$ cat config.mk
export PLATFORM = ihp-sg13g2
export DESIGN_NAME = id_ex_decode
export DESIGN_NICKNAME = d
export VERILOG_FILES = /design/src/rtl/mips_pkg.sv /design/src/rtl/hazard_unit.sv /design/src/rtl/id_ex_decode.sv
export SDC_FILE = /design/constraint.sdc
export NUM_CORES = 1
export LEC_CHECK = 0
export ABC_AREA = 1
export BUFFER_PORTS_ARGS = -buffer_cell sg13g2_buf_2
export CAP_MARGIN = 20
export CELL_PAD_IN_SITES_DETAIL_PLACEMENT = 0
export CELL_PAD_IN_SITES_GLOBAL_PLACEMENT = 1
export CORE_ASPECT_RATIO = 0.75
export CORE_MARGIN = 20
export CORE_UTILIZATION = 36
export DETAILED_ROUTE_END_ITERATION = 16
export HOLD_SLACK_MARGIN = 0.02
export PLACE_DENSITY = 0.95
export SYNTH_ARGS = -nofsm -noshare
export SYNTH_HDL_FRONTEND = slang
export SYNTH_HIERARCHICAL = 1
export SYNTH_SLANG_ARGS = --single-unit
$ cat constraint.sdc
create_clock -name clock -period 3.89 [get_ports clock]
set_clock_uncertainty 0.15 [all_clocks]
set_input_delay 0.5835 -clock clock [delete_from_list [all_inputs] [get_ports clock]]
set_output_delay 0.5835 -clock clock [all_outputs]
set_load 0.03 [all_outputs]
$ cat src/rtl/mips_pkg.sv
// Shared MIPS decode definitions: field widths, opcode/func encodings,
// control_EX bit positions and the ID/EX payload with its bubble value.
package mips_pkg;

    localparam int unsigned XLEN    = 32;
    localparam int unsigned REG_AW  = 5;
    localparam int unsigned OP_W    = 6;
    localparam int unsigned FUNC_W  = 6;
    localparam int unsigned SHAMT_W = 5;
    localparam int unsigned IMM_W   = 16;
    localparam int unsigned ADDR_W  = 26;
    localparam int unsigned CTL_W   = 8;

    localparam logic [OP_W-1:0] OP_RTYPE = 6'h00;
    localparam logic [OP_W-1:0] OP_J     = 6'h02;
    localparam logic [OP_W-1:0] OP_JAL   = 6'h03;
    localparam logic [OP_W-1:0] OP_BEQ   = 6'h04;
    localparam logic [OP_W-1:0] OP_BNE   = 6'h05;
    localparam logic [OP_W-1:0] OP_ADDI  = 6'h08;
    localparam logic [OP_W-1:0] OP_ADDIU = 6'h09;
    localparam logic [OP_W-1:0] OP_SLTI  = 6'h0A;
    localparam logic [OP_W-1:0] OP_ANDI  = 6'h0C;
    localparam logic [OP_W-1:0] OP_ORI   = 6'h0D;
    localparam logic [OP_W-1:0] OP_LUI   = 6'h0F;
    localparam logic [OP_W-1:0] OP_LW    = 6'h23;
    localparam logic [OP_W-1:0] OP_SW    = 6'h2B;

    localparam logic [FUNC_W-1:0] FN_SLL = 6'h00;
    localparam logic [FUNC_W-1:0] FN_JR  = 6'h08;
    localparam logic [FUNC_W-1:0] FN_ADD = 6'h20;
    localparam logic [FUNC_W-1:0] FN_SUB = 6'h22;
    localparam logic [FUNC_W-1:0] FN_AND = 6'h24;
    localparam logic [FUNC_W-1:0] FN_OR  = 6'h25;
    localparam logic [FUNC_W-1:0] FN_SLT = 6'h2A;

    localparam int unsigned CTL_REG_WRITE  = 0;
    localparam int unsigned CTL_MEM_READ   = 1;
    localparam int unsigned CTL_MEM_WRITE  = 2;
    localparam int unsigned CTL_MEM_TO_REG = 3;
    localparam int unsigned CTL_BRANCH     = 4;
    localparam int unsigned CTL_JUMP       = 5;
    localparam int unsigned CTL_REG_DST    = 6;
    localparam int unsigned CTL_LINK       = 7;

    localparam logic [REG_AW-1:0] REG_RA = 5'd31;

    typedef struct packed {
        logic [XLEN-1:0]    pc;
        logic [XLEN-1:0]    d1;
        logic [XLEN-1:0]    d2;
        logic [OP_W-1:0]    opcode;
        logic [FUNC_W-1:0]  func;
        logic [SHAMT_W-1:0] shamt;
        logic [IMM_W-1:0]   immediate;
        logic [ADDR_W-1:0]  address;
        logic [CTL_W-1:0]   control_ex;
        logic [REG_AW-1:0]  dest;
        logic               valid;
        logic               illegal;
    } id_ex_t;

    localparam id_ex_t ID_EX_BUBBLE = '0;

endpackage

$ cat src/rtl/hazard_unit.sv
// Load-use / RAW hazard detection and decode-stage operand selection.
// Optional macro ID_FORWARD_EN enables EX/MEM forwarding into d1/d2.
module hazard_unit
    import mips_pkg::*;
(
    input  logic              valid_in,
    input  logic              flush_in,
    input  logic [REG_AW-1:0] rs_addr,
    input  logic [REG_AW-1:0] rt_addr,
    input  logic              uses_rs,
    input  logic              uses_rt,
    input  logic [XLEN-1:0]   rs_data,
    input  logic [XLEN-1:0]   rt_data,
    input  logic [REG_AW-1:0] ex_dest,
    input  logic [REG_AW-1:0] mem_dest,
    input  logic              ex_reg_write,
    input  logic              mem_reg_write,
    input  logic              ex_mem_read,
    input  logic [XLEN-1:0]   ex_result,
    input  logic [XLEN-1:0]   mem_result,
    output logic              stall,
    output logic [XLEN-1:0]   fwd_rs,
    output logic [XLEN-1:0]   fwd_rt
);

    logic ex_rs;
    logic ex_rt;
    logic mem_rs;
    logic mem_rt;
    logic load_use;
    logic raw;

    // Register 0 never matches, so it can neither stall nor forward.
    assign ex_rs  = uses_rs && (rs_addr != '0) && (rs_addr == ex_dest);
    assign ex_rt  = uses_rt && (rt_addr != '0) && (rt_addr == ex_dest);
    assign mem_rs = uses_rs && (rs_addr != '0) && (rs_addr == mem_dest);
    assign mem_rt = uses_rt && (rt_addr != '0) && (rt_addr == mem_dest);

    assign load_use = ex_mem_read && (ex_rs || ex_rt);

`ifdef ID_FORWARD_EN
    assign raw = 1'b0;

    // EX result is younger than MEM result, so it wins.
    always_comb begin
        fwd_rs = rs_data;
        fwd_rt = rt_data;
        if (ex_reg_write && !ex_mem_read && ex_rs) begin
            fwd_rs = ex_result;
        end else if (mem_reg_write && mem_rs) begin
            fwd_rs = mem_result;
        end
        if (ex_reg_write && !ex_mem_read && ex_rt) begin
            fwd_rt = ex_result;
        end else if (mem_reg_write && mem_rt) begin
            fwd_rt = mem_result;
        end
    end
`else
    logic unused_results;

    assign unused_results = ^{ex_result, mem_result};
    assign raw    = (ex_reg_write && (ex_rs || ex_rt)) ||
                    (mem_reg_write && (mem_rs || mem_rt));
    assign fwd_rs = rs_data;
    assign fwd_rt = rt_data;
`endif

    assign stall = valid_in && !flush_in && (load_use || raw);

endmodule

$ cat src/rtl/id_ex_decode.sv
// MIPS instruction decode with ID/EX pipeline register.
// Optional macro ID_FORWARD_EN selects forwarding instead of RAW stalls.
module id_ex_decode
    import mips_pkg::*;
(
    input  logic                clock,
    input  logic                reset,
    input  logic [XLEN-1:0]     instr_in,
    input  logic [XLEN-1:0]     pc_in,
    input  logic                valid_in,
    output logic [REG_AW-1:0]   rs_addr,
    output logic [REG_AW-1:0]   rt_addr,
    input  logic [XLEN-1:0]     rs_data,
    input  logic [XLEN-1:0]     rt_data,
    input  logic [REG_AW-1:0]   ex_dest,
    input  logic [REG_AW-1:0]   mem_dest,
    input  logic                ex_reg_write,
    input  logic                mem_reg_write,
    input  logic                ex_mem_read,
    input  logic [XLEN-1:0]     ex_result,
    input  logic [XLEN-1:0]     mem_result,
    input  logic                flush_in,
    output logic                stall_out,
    output logic [XLEN-1:0]     pc,
    output logic [XLEN-1:0]     d1,
    output logic [XLEN-1:0]     d2,
    output logic [OP_W-1:0]     opcode,
    output logic [FUNC_W-1:0]   func,
    output logic [SHAMT_W-1:0]  shamt,
    output logic [IMM_W-1:0]    immediate,
    output logic [ADDR_W-1:0]   address,
    output logic [CTL_W-1:0]    control_EX,
    output logic [REG_AW-1:0]   dest,
    output logic                valid_out,
    output logic                illegal
);

    logic [OP_W-1:0]   op;
    logic [REG_AW-1:0] rd;
    logic [CTL_W-1:0]  ctl;
    logic [REG_AW-1:0] dest_c;
    logic              legal;
    logic              uses_rs;
    logic              uses_rt;
    logic              hz_stall;
    logic [XLEN-1:0]   fwd_rs;
    logic [XLEN-1:0]   fwd_rt;
    id_ex_t            id_ex_d;
    id_ex_t            id_ex_q;

    assign op      = instr_in[31:26];
    assign rs_addr = instr_in[25:21];
    assign rt_addr = instr_in[20:16];
    assign rd      = instr_in[15:11];

    // Opcode to control_EX, plus which source registers the instruction reads.
    always_comb begin
        ctl     = '0;
        legal   = 1'b1;
        uses_rs = 1'b1;
        uses_rt = 1'b0;
        if (instr_in == '0) begin
            uses_rs = 1'b0;
        end else begin
            unique case (op)
                OP_RTYPE: begin
                    ctl[CTL_REG_WRITE] = 1'b1;
                    ctl[CTL_REG_DST]   = 1'b1;
                    uses_rt            = 1'b1;
                end
                OP_ADDI, OP_ADDIU, OP_SLTI, OP_ANDI, OP_ORI: begin
                    ctl[CTL_REG_WRITE] = 1'b1;
                end
                OP_LUI: begin
                    ctl[CTL_REG_WRITE] = 1'b1;
                    uses_rs            = 1'b0;
                end
                OP_LW: begin
                    ctl[CTL_REG_WRITE]  = 1'b1;
                    ctl[CTL_MEM_READ]   = 1'b1;
                    ctl[CTL_MEM_TO_REG] = 1'b1;
                end
                OP_SW: begin
                    ctl[CTL_MEM_WRITE] = 1'b1;
                    uses_rt            = 1'b1;
                end
                OP_BEQ, OP_BNE: begin
                    ctl[CTL_BRANCH] = 1'b1;
                    uses_rt         = 1'b1;
                end
                OP_J: begin
                    ctl[CTL_JUMP] = 1'b1;
                    uses_rs       = 1'b0;
                end
                OP_JAL: begin
                    ctl[CTL_REG_WRITE] = 1'b1;
                    ctl[CTL_JUMP]      = 1'b1;
                    ctl[CTL_LINK]      = 1'b1;
                    uses_rs            = 1'b0;
                end
                default: begin
                    legal   = 1'b0;
                    uses_rs = 1'b0;
                end
            endcase
        end
    end

    always_comb begin
        dest_c = '0;
        if (ctl[CTL_REG_DST]) begin
            dest_c = rd;
        end else if (ctl[CTL_LINK]) begin
            dest_c = REG_RA;
        end else if (ctl[CTL_REG_WRITE]) begin
            dest_c = rt_addr;
        end
    end

    hazard_unit u_hazard (
        .valid_in      (valid_in),
        .flush_in      (flush_in),
        .rs_addr       (rs_addr),
        .rt_addr       (rt_addr),
        .uses_rs       (uses_rs),
        .uses_rt       (uses_rt),
        .rs_data       (rs_data),
        .rt_data       (rt_data),
        .ex_dest       (ex_dest),
        .mem_dest      (mem_dest),
        .ex_reg_write  (ex_reg_write),
        .mem_reg_write (mem_reg_write),
        .ex_mem_read   (ex_mem_read),
        .ex_result     (ex_result),
        .mem_result    (mem_result),
        .stall         (hz_stall),
        .fwd_rs        (fwd_rs),
        .fwd_rt        (fwd_rt)
    );

    assign stall_out = reset && hz_stall;

    // Next ID/EX payload: flush, invalid and stall all collapse to a bubble.
    always_comb begin
        id_ex_d = ID_EX_BUBBLE;
        if (!reset || flush_in || !valid_in || hz_stall) begin
            id_ex_d = ID_EX_BUBBLE;
        end else if (!legal) begin
            id_ex_d.illegal = 1'b1;
        end else begin
            id_ex_d.pc         = pc_in;
            id_ex_d.d1         = fwd_rs;
            id_ex_d.d2         = fwd_rt;
            id_ex_d.opcode     = op;
            id_ex_d.func       = instr_in[5:0];
            id_ex_d.shamt      = instr_in[10:6];
            id_ex_d.immediate  = instr_in[15:0];
            id_ex_d.address    = instr_in[25:0];
            id_ex_d.control_ex = ctl;
            id_ex_d.dest       = dest_c;
            id_ex_d.valid      = 1'b1;
        end
    end

    always_ff @(posedge clock) begin
        if (!reset) begin
            id_ex_q <= ID_EX_BUBBLE;
        end else begin
            id_ex_q <= id_ex_d;
        end
    end

    assign pc         = id_ex_q.pc;
    assign d1         = id_ex_q.d1;
    assign d2         = id_ex_q.d2;
    assign opcode     = id_ex_q.opcode;
    assign func       = id_ex_q.func;
    assign shamt      = id_ex_q.shamt;
    assign immediate  = id_ex_q.immediate;
    assign address    = id_ex_q.address;
    assign control_EX = id_ex_q.control_ex;
    assign dest       = id_ex_q.dest;
    assign valid_out  = id_ex_q.valid;
    assign illegal    = id_ex_q.illegal;

endmodule

# --- After elaboration in Yosys (flattened, before gate mapping) ---
# Cells that the tools add are included.
word_totals:
  word_cells: 85
  reg_bits: 170
  in_bits: 209
  out_inout_bits: 181
classes:
  reduce_logical: 35
  bitwise: 2
  eq_ne: 16
  mux: 19
op_table:
  columns: ["operator", "count"]
  rows:
  - ["6-bit by 4-bit == test with 1-bit output, second input constant", 6]
  - ["32-bit logical NOT", 1]
  - ["5-bit == test", 4]
  - ["1-bit 2-to-1 mux", 15]
  - ["5-bit 2-to-1 mux", 3]
  - ["13-bit OR reduction", 1]
  - ["6-bit by 2-bit == test with 1-bit output, second input constant", 2]
  - ["6-bit by 3-bit == test with 1-bit output, second input constant", 2]
  - ["6-bit == test, second input constant", 2]
  - ["1-bit logical AND", 12]
  - ["5-bit nonzero test", 2]
  - ["10-bit OR reduction", 1]
  - ["9-bit OR reduction", 1]
  - ["8-bit 2-to-1 mux", 1]
  - ["4-bit OR reduction", 2]
  - ["1-bit logical OR", 7]
  - ["6-bit logical NOT", 1]
  - ["2-bit OR reduction", 3]
  - ["1-bit logical NOT", 3]
  - ["3-bit OR reduction", 1]
  - ["1-bit NOT", 2]

# --- Logic depth before layout (Yosys ltp) ---
# Gate-level depths: netlist of the first run.
logic_depth:
  depth_word: 13
  depth_mapped: 20
  mapped_depth_nobuf: 20

# --- By module ---
# The synthesis of the first run kept the hierarchy.
modules_own_cells:
  columns: ["mod", "cells_per_inst", "area_each_um2", "n_inst", "seq_area_each_um2"]
  rows:
  - ["id_ex_decode", 437, 9540.1, 1, 6956.4]
  - ["hazard_unit", 122, 1068.7, 1, 0.0]

# --- Worst setup path after synthesis of the first run ---
# No wires, ideal clock.
synth_path:
  kind: "input to output"
  start: "input port instr_in[31]"
  end: "output port stall_out"
  cell_stages: 14
  arrival_ns: 1.544
  required_time_ns: 3.157
  slack_ns: 1.612
  path_buffers: 0
  cell_sequence: "nor2_2 nand3_1 nor2_1 nor2_1 nor2b_1 nor2_1 inv_1 a21oi_1 nand3_1 nand2_1 nand2_2 a21oi_2 nand2_1 inv_1"
synth_via:
  elab_chain_len: 12
  elab_cells_between_ends: 32
  classes_between: "9 x eq/ne; 4 x mux; 19 x reduce/logical"
synth_rtl:
  columns: ["element", "line", "text"]
  rows:
  - ["from (decl)", "id_ex_decode.sv:8", "input logic [XLEN-1:0] instr_in,"]
  - ["6-bit by 3-bit == test with 1-bit output (tied with other cells)", "id_ex_decode.sv:65", "unique case (op)"]
  - ["10-bit OR reduction (no line)", null, null]
  - ["1-bit 2-to-1 mux", "id_ex_decode.sv:65", null]
  - ["1-bit 2-to-1 mux *", "id_ex_decode.sv:62", "if (instr_in == '0) begin"]
  - ["net uses_rs", "id_ex_decode.sv:43", "logic uses_rs;"]
  - ["1-bit logical AND *", "hazard_unit.sv:34, hazard_unit.sv:36", null]
  - ["1-bit logical AND (on tied branches)", "hazard_unit.sv:34, hazard_unit.sv:36", null]
  - ["1-bit logical OR (on tied branches)", "hazard_unit.sv:39, hazard_unit.sv:63, hazard_unit.sv:64", null]
  - ["1-bit logical AND (on tied branches)", "hazard_unit.sv:63, hazard_unit.sv:64", null]
  - ["1-bit logical OR", "hazard_unit.sv:63", "assign raw = (ex_reg_write && (ex_rs || ex_rt)) ||"]
  - ["1-bit logical OR *", "hazard_unit.sv:69", "assign stall = valid_in && !flush_in && (load_use || raw);"]
  - ["1-bit logical AND *", "hazard_unit.sv:69", null]
  - ["net hz_stall", "id_ex_decode.sv:45", "logic hz_stall;"]
  - ["1-bit logical AND *", "id_ex_decode.sv:141", "assign stall_out = reset && hz_stall;"]
  - ["to (decl)", "id_ex_decode.sv:23", "output logic stall_out,"]
# Mark *: on every way through the listed nets, which the timed path passes. The rest lies on a longest branch.

# --- Worst setup path in the final report of the first run ---
layout_path:
  start: "input port instr_in[28]"
  end: "output port stall_out"
# The elaborated chain is that of the path after synthesis.

==> flow_summary.json, run 1 <==
{
  "p_sw_uw": 607.4,
  "route.detailed.drc": 0,
  "synth_common_cells": "dfrbpq_1 (142), nor2b_1 (130), buf_1 (102), nor2_1 (60), nand2_1 (34)",
  "cts-root-buf": "buf_8",
  "seqCellArea_um2": 6956,
  "drv_cap": 0,
  "fillers": 1574,
  "drt_first_pass_iters": 4,
  "wl_um": 26770,
  "yosysMostFrequentCell": "dfrbpq_1",
  "ios": 390,
  "final_cells": 992,
  "min_period_over_period_pct": 67.87,
  "wl_per_cell_um": 26.98,
  "grt_pass1_wl_um": 37810,
  "crit_type": "in -> out",
  "violations": "fanout limit",
  "first_iter_violations": 133,
  "drv_fanout": 1,
  "antenna_found_initial": 0,
  "cts_tree": "built",
  "yosys_register_bits": 142,
  "grt-busiest-layer": "Metal2",
  "final_util_pct": 53.79,
  "outcome": "complete, but fails checks",
  "vias": 4221,
  "die_area_um2": 44940,
  "detail-route-antenna-nets": 0,
  "end_kind": "output port",
  "io_buffers": 325,
  "dieWidth_um": 238.2,
  "fp.dieH_um": 188.7,
  "leakage_nw": 925.4,
  "clk_path_buf_depth": 3,
  "pwr-share-seq_pct": 51.0,
  "row_count": 38,
  "report.final.hold_viol_count": 0,
  "syn_area_um2": 10610,
  "p_clk_share_pct": 44.4,
  "post-cts-setup-buffer-count": 0,
  "core_region_area_um2": 28410,
  "syn_inst": 559,
  "nWellTaps": 0,
  "cts_max_level": 5,
  "finalSetupTns_ns": 0,
  "arrival_ns": 1.91,
  "relSlewSlack_pct": 88.51,
  "routed_via_density": 4.255,
  "cp.required_ns": 3.16,
  "max_freq_mhz": 378.8,
  "use_metal2_pct": 18.17,
  "setup_viol": 0,
  "drv_slew": 0,
  "powerDensity_nw_per_um2": 256.8,
  "hold_buffers": 0,
  "period_minus_slack_ns": 2.640,
  "drive_gt1_share_pct": 38.81,
  "path_clk_slew_ns": 0.02,
  "ys.flop_type": "dfrbpq_1",
  "synth.distinct_cells": 25,
  "gp_congestion": 0.6372,
  "clock-sinks": 142,
  "numCtsBuffers": 49,
  "grt_pass1_vias": 4591,
  "total_power_mw": 3.924,
  "hold_class": "in -> reg",
  "synth_top_area_share_pct": 65.57,
  "seq_area_frac_synth_pct": 65.57,
  "hpwl_um": 22280,
  "combPwrFrac_pct": 4.6,
  "ctsResizeCount": 0,
  "synth.avg_cell_area_um2": 18.98,
  "whs_ns": 0.2108,
  "worst_pin_slew_ns": 0.2882,
  "grt_start_max_net_pins": 17,
  "dp.cells": 929,
  "num_antenna_cells": 0,
  "grt_usage_pct": 7.818,
  "swShare_pct": 15.48,
  "vdd_drop_max_v": 0.007872,
  "cp-start-kind": "input pin",
  "use_metal4_pct": 0.1453,
  "synth_largest_area_cell": "dfrbpq_1",
  "grt_setup_unrepaired": "no",
  "multiInputGateArea_um2": 2502,
  "internal_power_mw": 3.316,
  "gr-total-overflow": 0,
  "critPathMaxFanout": 5,
  "start_util_pct": 37.35,
  "netlist_top_cells_area": "dfrbpq_1 (66%), nor2b_1 (11%), buf_1 (7.0%)",
  "nNetsFinal": 1189,
  "use_metal3_pct": 13.46,
  "area_growth_pct": 44.02,
  "yosysWarnings": 4
}
==> metrics by stage <==
| stage | area (µm²) | setup WS (ns) |
|---|---|---|
| after floorplan | 11630 | 1.612 |
| after global placement | 13700 | 1.006 |
| after detailed placement | 13700 | 0.9390 |
| after CTS | 15280 | 1.222 |
| after global routing | 15280 | 1.039 |
| final | 15280 | 1.250 |
==> power by group through the flow <==
| stage | combinational [mW] | clock (mW) | sequential, mW |
|---|---|---|---|
| final | 0.180 | 1.74 | 2.00 |
| after detailed placement | 0.177 | 0 | 2.02 |
| after global placement | 0.175 | 0 | 2.02 |
| after global routing | 0.196 | 1.84 | 2.00 |
| after floorplan | 0.0974 | 0 | 2.03 |
| after CTS | 0.178 | 1.77 | 2.00 |
==> layout make-up <==
type | instances | area share, %
Clock buffer | 49 | 9.844
Clock inverter | 14 | 0.4988
Sequential cell | 142 | 45.53
Inverter | 20 | 0.7125
Timing Repair Buffer | 345 | 20.25
Multi-Input combinational cell | 279 | 16.38
Tie cell | 143 | 6.793
==> critical path: stages <==
cell     delay, ns
buf_2         0.08
nor2_1        0.11
nand3_1       0.22
nand3_1       0.11
nor2b_1       0.05
nor2_1        0.10
inv_1         0.05
a21oi_1       0.08
nand3_1       0.09
nand2_1       0.08
nand2_2       0.06
a21oi_2       0.07
nand2_1       0.06
inv_1         0.03
buf_2         0.11
==> cells by family after synthesis <==
kind of cell	after synthesis	share of synthesized area, %
AO/OA/AOI/OAI	6	0.5644
XOR/XNOR	19	2.600
buffers and inverters	136	10.71
flip-flops	142	65.57
other	2	0.1368
AND/OR/NAND/NOR	254	20.42
==> cell usage in the layout, fill, tap and decap left out, types with 2 or more instances in the layout <==
cell type,Yosys,layout
nand3_1,9,9
nand2_1,34,34
nand2_2,5,5
dfrbpq_1,142,142
tiehi,1,142
buf_8,11,33
nor2_2,3,3
buf_16,0,16
xnor2_1,8,8
a21oi_1,4,4
nor3_1,6,6
nand2b_1,2,2
inv_1,20,34
nor2b_1,130,130
xor2_1,11,11
buf_2,3,325
nor2_1,60,60
buf_1,102,20
==> worst paths after layout <==
check / to / slack [ns] / cells past startpoint / startpoint
hold / removal: pc[6]$_SDFF_PP0_ / 0.21 / 2 / pc_in[6]
setup / recovery: stall_out / 1.25 / 15 / instr_in[28]
==> state kept, by name (all words and copies together), names as in the netlist <==
signal / flops
address: 11
control_EX: 7
d1: 32
d2: 32
dest: 5
func: 5
illegal: 1
immediate: 6
opcode: 6
pc: 32
shamt: 4
valid_out: 1
==> per-layer routing <==
metal	share of wire, %	up-vias	routed length (µm)
Metal5	0	-	0
Metal4	0.82	0	219
Metal3	47	38	12490
Metal2	53	1749	14060
Metal1	-	2434	-
Power figures use the tool's default switching activity.
==> inputs of run 2 (changes only) <==
Settings changed: CORE_UTILIZATION 36 to 30, PLACE_DENSITY 0.95 to 0.87.
Clock period 3.89 ns to 2.3 ns, I/O delays scaled along.
==> run 2 against run 1 <==
Net effect:
- setup slack lost 1.1 ns
- first-iteration DRC count is the same
- core utilization shrank 2.9 points
- critical path depth grew 3
- clock-buffer cell count is the same
- worst hold slack lost 0.19 ns
- die area grew 16%
- design area grew 15%
- the run still ends with fanout limit unresolved
- sequential power grew 69%
- clock power grew 71%
- cell count grew 15%
==> flow_summary.json, run 2 (same netlist as run 1, synthesis figures left out) <==
{
  "outcome": "complete, but fails checks",
  "violations": "fanout limit",
  "detail-route-antenna-nets": 0,
  "cpMaxStageDelayCell": "nand3_1",
  "vdd_drop_max_v": 0.01510,
  "num_antenna_cells": 0,
  "cts_max_level": 5,
  "fillers": 1933,
  "max_freq_mhz": 462.9,
  "hold_depth": 3,
  "wl_metal4_um": 187,
  "gp_congestion": 0.6161,
  "hold_class": "in -> reg",
  "gr-total-overflow": 0,
  "crit_type": "in -> out",
  "vias": 4817,
  "wl_per_cell_um": 26.67,
  "grt_usage_pct": 7.462,
  "drive_gt1_share_pct": 36.13,
  "dieWidth_um": 257.1,
  "path_clk_slew_ns": 0.02,
  "route.detailed.drc": 0,
  "antenna_found_initial": 0,
  "setup_viol": 0,
  "grt_pass1_wl_um": 42560,
  "area_growth_pct": 65.21,
  "hold_end": "opcode[0]$_SDFF_PP0_",
  "use_metal4_pct": 0,
  "drv_fanout": 1,
  "cp_top_family": "simple AND/OR/NAND/NOR gates",
  "relSlewSlack_pct": 87.00,
  "min_period_over_period_pct": 93.93,
  "end_kind": "output port",
  "clk_path_buf_depth": 3,
  "leakage_nw": 1207,
  "pre_cts_slack_ns": -0.1379,
  "first_iter_violations": 133,
  "hp-start": "instr_in[26]",
  "numCtsBuffers": 49,
  "nNetsFinal": 1340,
  "start_util_pct": 30.80,
  "io_buffers": 325,
  "period_minus_slack_ns": 2.160,
  "wl_metal3_um": 13760,
  "cp-start-kind": "input pin",
  "drv_cap": 0,
  "fp.dieH_um": 202.9,
  "grt_setup_unrepaired": "no",
  "drt_first_pass_iters": 4,
  "use_metal3_pct": 12.21,
  "layout_commonest_cell": "buf_2",
  "drv_slew": 0,
  "seqCellArea_um2": 6956,
  "use_metal2_pct": 18.22,
  "worst_pin_slew_ns": 0.3261,
  "max_stage_delay_ns": 0.12,
  "whs_ns": 0.02242,
  "powerDensity_nw_per_um2": 387.4,
  "core_region_area_um2": 34440,
  "wl_um": 30480,
  "cts_tree": "built",
  "cp.required_ns": 1.80,
  "routed_via_density": 4.214,
  "row_count": 42,
  "timing.final.ws_setup_ns": 0.1395,
  "die_area_um2": 52160,
  "clock-sinks": 142,
  "multiInputGateArea_um2": 2524,
  "grt_start_max_net_pins": 17,
  "cts-root-buf": "buf_8",
  "path_cells": "buf_2, nor2_2, buf_1, nand3_1, nand2_1, nor2_1, nor2b_1, nor2_2, inv_1, a21oi_1, nand3_1, nand2_2, nand2_2, a21oi_2, buf_1, nand2_1, inv_1, buf_2",
  "layout_common_cells": "buf_2 (333), dfrbpq_1 (142), tiehi (142)",
  "arrival_ns": 1.67,
  "report.final.hold_viol_count": 0,
  "grt-busiest-layer": "Metal2",
  "ios": 390,
  "critPathMaxFanout": 3,
  "nWellTaps": 0,
  "hpwl_um": 23050,
  "cp_num_buf_inv": 6,
  "wl_metal2_um": 16530,
  "grt_pass1_vias": 5260
}
run 2: cell count changes in the layout (fill, tap and decap cells not counted), moves of 2 or more:
cell           delta
buf_1            +19
buf_2             +8
buf_4            +13
buf_8             +2
dlygate4sd3_1   +109
nor2_1            -2
nor2_2            +2
run 2: tightest hold or removal path, cell delays in order:
cell and delay (ns):
buf_2 0.07, inv_1 0.05, nor2_1 0.03
run 2: metrics by stage:
| step | TNS [ns] | total power [mW] | cells | area (µm²) | util [%] |
|---|---|---|---|---|---|
| global route | 0 | 7.001 | 1143 | 17530 | 50.89 |
| global placement | -7.559 | 3.721 | 969 | 14130 | 41.02 |
| CTS | 0 | 6.837 | 1141 | 17490 | 50.77 |
| detailed placement | -11.19 | 3.725 | 969 | 14130 | 41.02 |
| floorplan | 0 | 3.598 | 700 | 11630 | - |
| finish | 0 | 6.791 | 1143 | 17530 | 50.89 |
run 2: per-layer routing:
| layer | up-vias | share of wire [%] |
|---|---|---|
| Metal5 | - | 0 |
| Metal4 | 0 | 0.61 |
| Metal3 | 32 | 45 |
| Metal2 | 2051 | 54 |
| Metal1 | 2734 | - |
run 2: what timing repair did:
item | in CTS | in global routing
endpoints found under the hold margin | 109 | 0
setup buffers | 0 | 2
gates resized for setup | 0 | 5
endpoints found under the setup margin | 0 | 1
hold buffers | 109 | 0
run 2: power by group:
| part | switching [mW] | internal (mW) | total [mW] |
|---|---|---|---|
| registers | 0.00515 | 3.38 | 3.38 |
| clock network | 0.889 | 2.08 | 2.97 |
| logic | 0.178 | 0.261 | 0.440 |
| total | 1.07 | 5.72 | 6.79 |
run 2: cell type report:
class | count | share of cell area (%)
flip-flops and latches | 142 | 39.69
clock buffers | 49 | 8.582
repair buffers | 496 | 30.35
inverters | 20 | 0.6211
multi-input cells | 279 | 14.40
tie cells | 143 | 5.921
clock inverters | 14 | 0.4348
run 2: worst max-delay path by stage:
stage	from	end	slack, ns	cells past startpoint
after floorplan	instr_in[29]	control_EX[6]$_SDFF_PP0_	0.42	16
after global placement	instr_in[15]	d1[10]$_SDFF_PP0_	-0.09	19
after detailed placement	instr_in[17]	d1[2]$_SDFF_PP0_	-0.14	18
after CTS	instr_in[29]	stall_out	0.05	19
after global routing	instr_in[31]	stall_out	0.008	18
final	instr_in[31]	stall_out	0.14	18
==> inputs of run 3 (changes only) <==
--- a/config.mk
+++ b/config.mk
@@ -16,4 +16,6 @@
 export DETAILED_ROUTE_END_ITERATION = 16
+export GPL_TIMING_DRIVEN = 0
 export HOLD_SLACK_MARGIN = 0.02
 export PLACE_DENSITY = 0.87
+export SLEW_MARGIN = 0
 export SYNTH_ARGS = -nofsm -noshare
--- a/constraint.sdc
+++ b/constraint.sdc
@@ -4,2 +4,2 @@
 set_output_delay 0.345 -clock clock [all_outputs]
-set_load 0.03 [all_outputs]
+set_load 0.05 [all_outputs]
==> run 3 against run 2 <==
Net effect:
- the flow still finishes with violations (fanout limit)
- global-route usage grew 0.36 points
- core utilization grew 0.38 points
- cell count grew 1.3%
- combinational power grew 5.7%
- critical path depth shrank 2
- non-clock buffer count grew 15
- routed wire length grew 4.2%
==> flow_summary.json, run 3 (same netlist as run 1, synthesis figures left out) <==
{
  "outcome": "complete, but fails checks",
  "violations": "fanout limit",
  "detail-route-antenna-nets": 0,
  "area_growth_pct": 66.44,
  "max_freq_mhz": 469.4,
  "nNetsFinal": 1355,
  "cp.depth": 16,
  "report.final.hold_viol_count": 0,
  "cts-root-buf": "buf_8",
  "hold_depth": 3,
  "whs_ns": 0.03308,
  "core_region_area_um2": 34440,
  "drt_first_pass_iters": 4,
  "grt_usage_pct": 7.820,
  "layout_common_cells": "buf_2 (271), dfrbpq_1 (142), tiehi (142)",
  "critPathMaxFanout": 5,
  "row_count": 42,
  "grt_start_max_net_pins": 17,
  "vdd_drop_max_v": 0.004264,
  "dp.cells": 975,
  "hpwl_um": 23500,
  "fp.dieH_um": 202.9,
  "crit_type": "in -> out",
  "wl_um": 31770,
  "vias": 4975,
  "end_kind": "output port",
  "fillers": 1958,
  "drive_gt1_share_pct": 30.14,
  "gp_congestion": 0.6109,
  "cp_top_family": "simple AND/OR/NAND/NOR gates",
  "layout_commonest_cell": "buf_2",
  "grt_setup_unrepaired": "no",
  "io_buffers": 261,
  "numCtsBuffers": 49,
  "drv_fanout": 1,
  "clock-sinks": 142,
  "num_antenna_cells": 0,
  "powerDensity_nw_per_um2": 386.4,
  "start_util_pct": 30.80,
  "finalSetupTns_ns": 0,
  "leakage_nw": 1193,
  "cpMaxStageDelayCell": "nand3_1",
  "routed_via_density": 4.296,
  "cts_max_level": 5,
  "max_stage_delay_ns": 0.12,
  "min_period_over_period_pct": 92.62,
  "period_minus_slack_ns": 2.130,
  "cp-start-kind": "input pin",
  "path_clk_slew_ns": 0.03,
  "setup_viol": 0,
  "cts_tree": "built",
  "drv_cap": 0,
  "hold_class": "in -> reg",
  "grt_pass1_wl_um": 44450,
  "route.detailed.drc": 0,
  "wl_per_cell_um": 27.43,
  "die_area_um2": 52160,
  "gr-total-overflow": 0,
  "total_power_mw": 6.823,
  "antenna_found_initial": 0,
  "relSlewSlack_pct": 88.65,
  "cp.required_ns": 1.80,
  "dieWidth_um": 257.1,
  "worst_pin_slew_ns": 0.2847,
  "nWellTaps": 0,
  "drv_slew": 0,
  "path_cells": "buf_2, nor2_2, nand3_1, nor2_1, nor2_1, nor2b_1, nor2_1, nand2_1, nor2_1, nand2_1, nand2_1, nand2_2, a21oi_2, nand2_1, inv_1, buf_4",
  "arrival_ns": 1.64,
  "first_iter_violations": 214,
  "ios": 390,
  "clk_path_buf_depth": 3,
  "grt_pass1_vias": 5404,
  "final_cells": 1158,
  "cp_num_buf_inv": 3
}
==> run 3: cell count changes in the layout (fill, tap and decap cells not counted), moves of 6 or more <==
cell / before / now
buf_4: 13 / 2
buf_8: 35 / 45
buf_2: 333 / 271
dlygate4sd3_1: 109 / 115
buf_1: 39 / 111
==> run 3: per-stage QoR <==
| stage | area (µm²) | setup WS, ns | utilization [%] |
|---|---|---|---|
| final | 17660 | 0.1697 | 51.26 |
| after global routing | 17660 | 0.001822 | 51.26 |
| after CTS | 17590 | 0.004611 | 51.06 |
| after detailed placement | 14100 | -0.7759 | 40.94 |
| after global placement | 14000 | -0.2233 | 40.64 |
| after floorplan | 11630 | 0.4195 | - |
==> run 3: layout make-up <==
| type | count | area, µm² | area share (%) |
|---|---|---|---|
| multi-input combinational | 279 | 2520 | 14.27 |
| timing repair buffer | 395 | 4427 | 25.07 |
| tie | 143 | 1038 | 5.878 |
| sequential | 142 | 6956 | 39.40 |
| clock buffer | 49 | 1504 | 8.518 |
| inverter | 20 | 108.9 | 0.6165 |
| buffer | 116 | 1027 | 5.816 |
| clock inverter | 14 | 76.20 | 0.4316 |
==> run 3: final timing paths <==
check  slack (ns)                        to          from
min          0.03  immediate[14]$_SDFF_PP0_  instr_in[14]
max          0.17                 stall_out  instr_in[31]
==> run 3: what timing repair did <==
item / 4_1_cts / 5_1_grt
resized for setup: 10 / 6
endpoints found under the hold margin: 116 / 0
pin swaps: 0 / 3
hold buffers: 115 / 0
cloned: 0 / 0
endpoints found under the setup margin: 80 / 73
setup buffers: 0 / 5
==> run 3: power breakdown <==
group          switching [mW]  internal, mW
Clock                   0.896          2.08
Sequential            0.00518          3.38
Combinational           0.208         0.257
Total                    1.11          5.71
==> run 3: routing by layer <==
layer / global-route usage, % / wire [µm] / share of wire [%]
Metal2: 19.06 / 17060 / 54
Metal3: 12.73 / 14190 / 45
Metal5: 0 / 0 / 0
Metal4: 0.1155 / 519 / 1.6
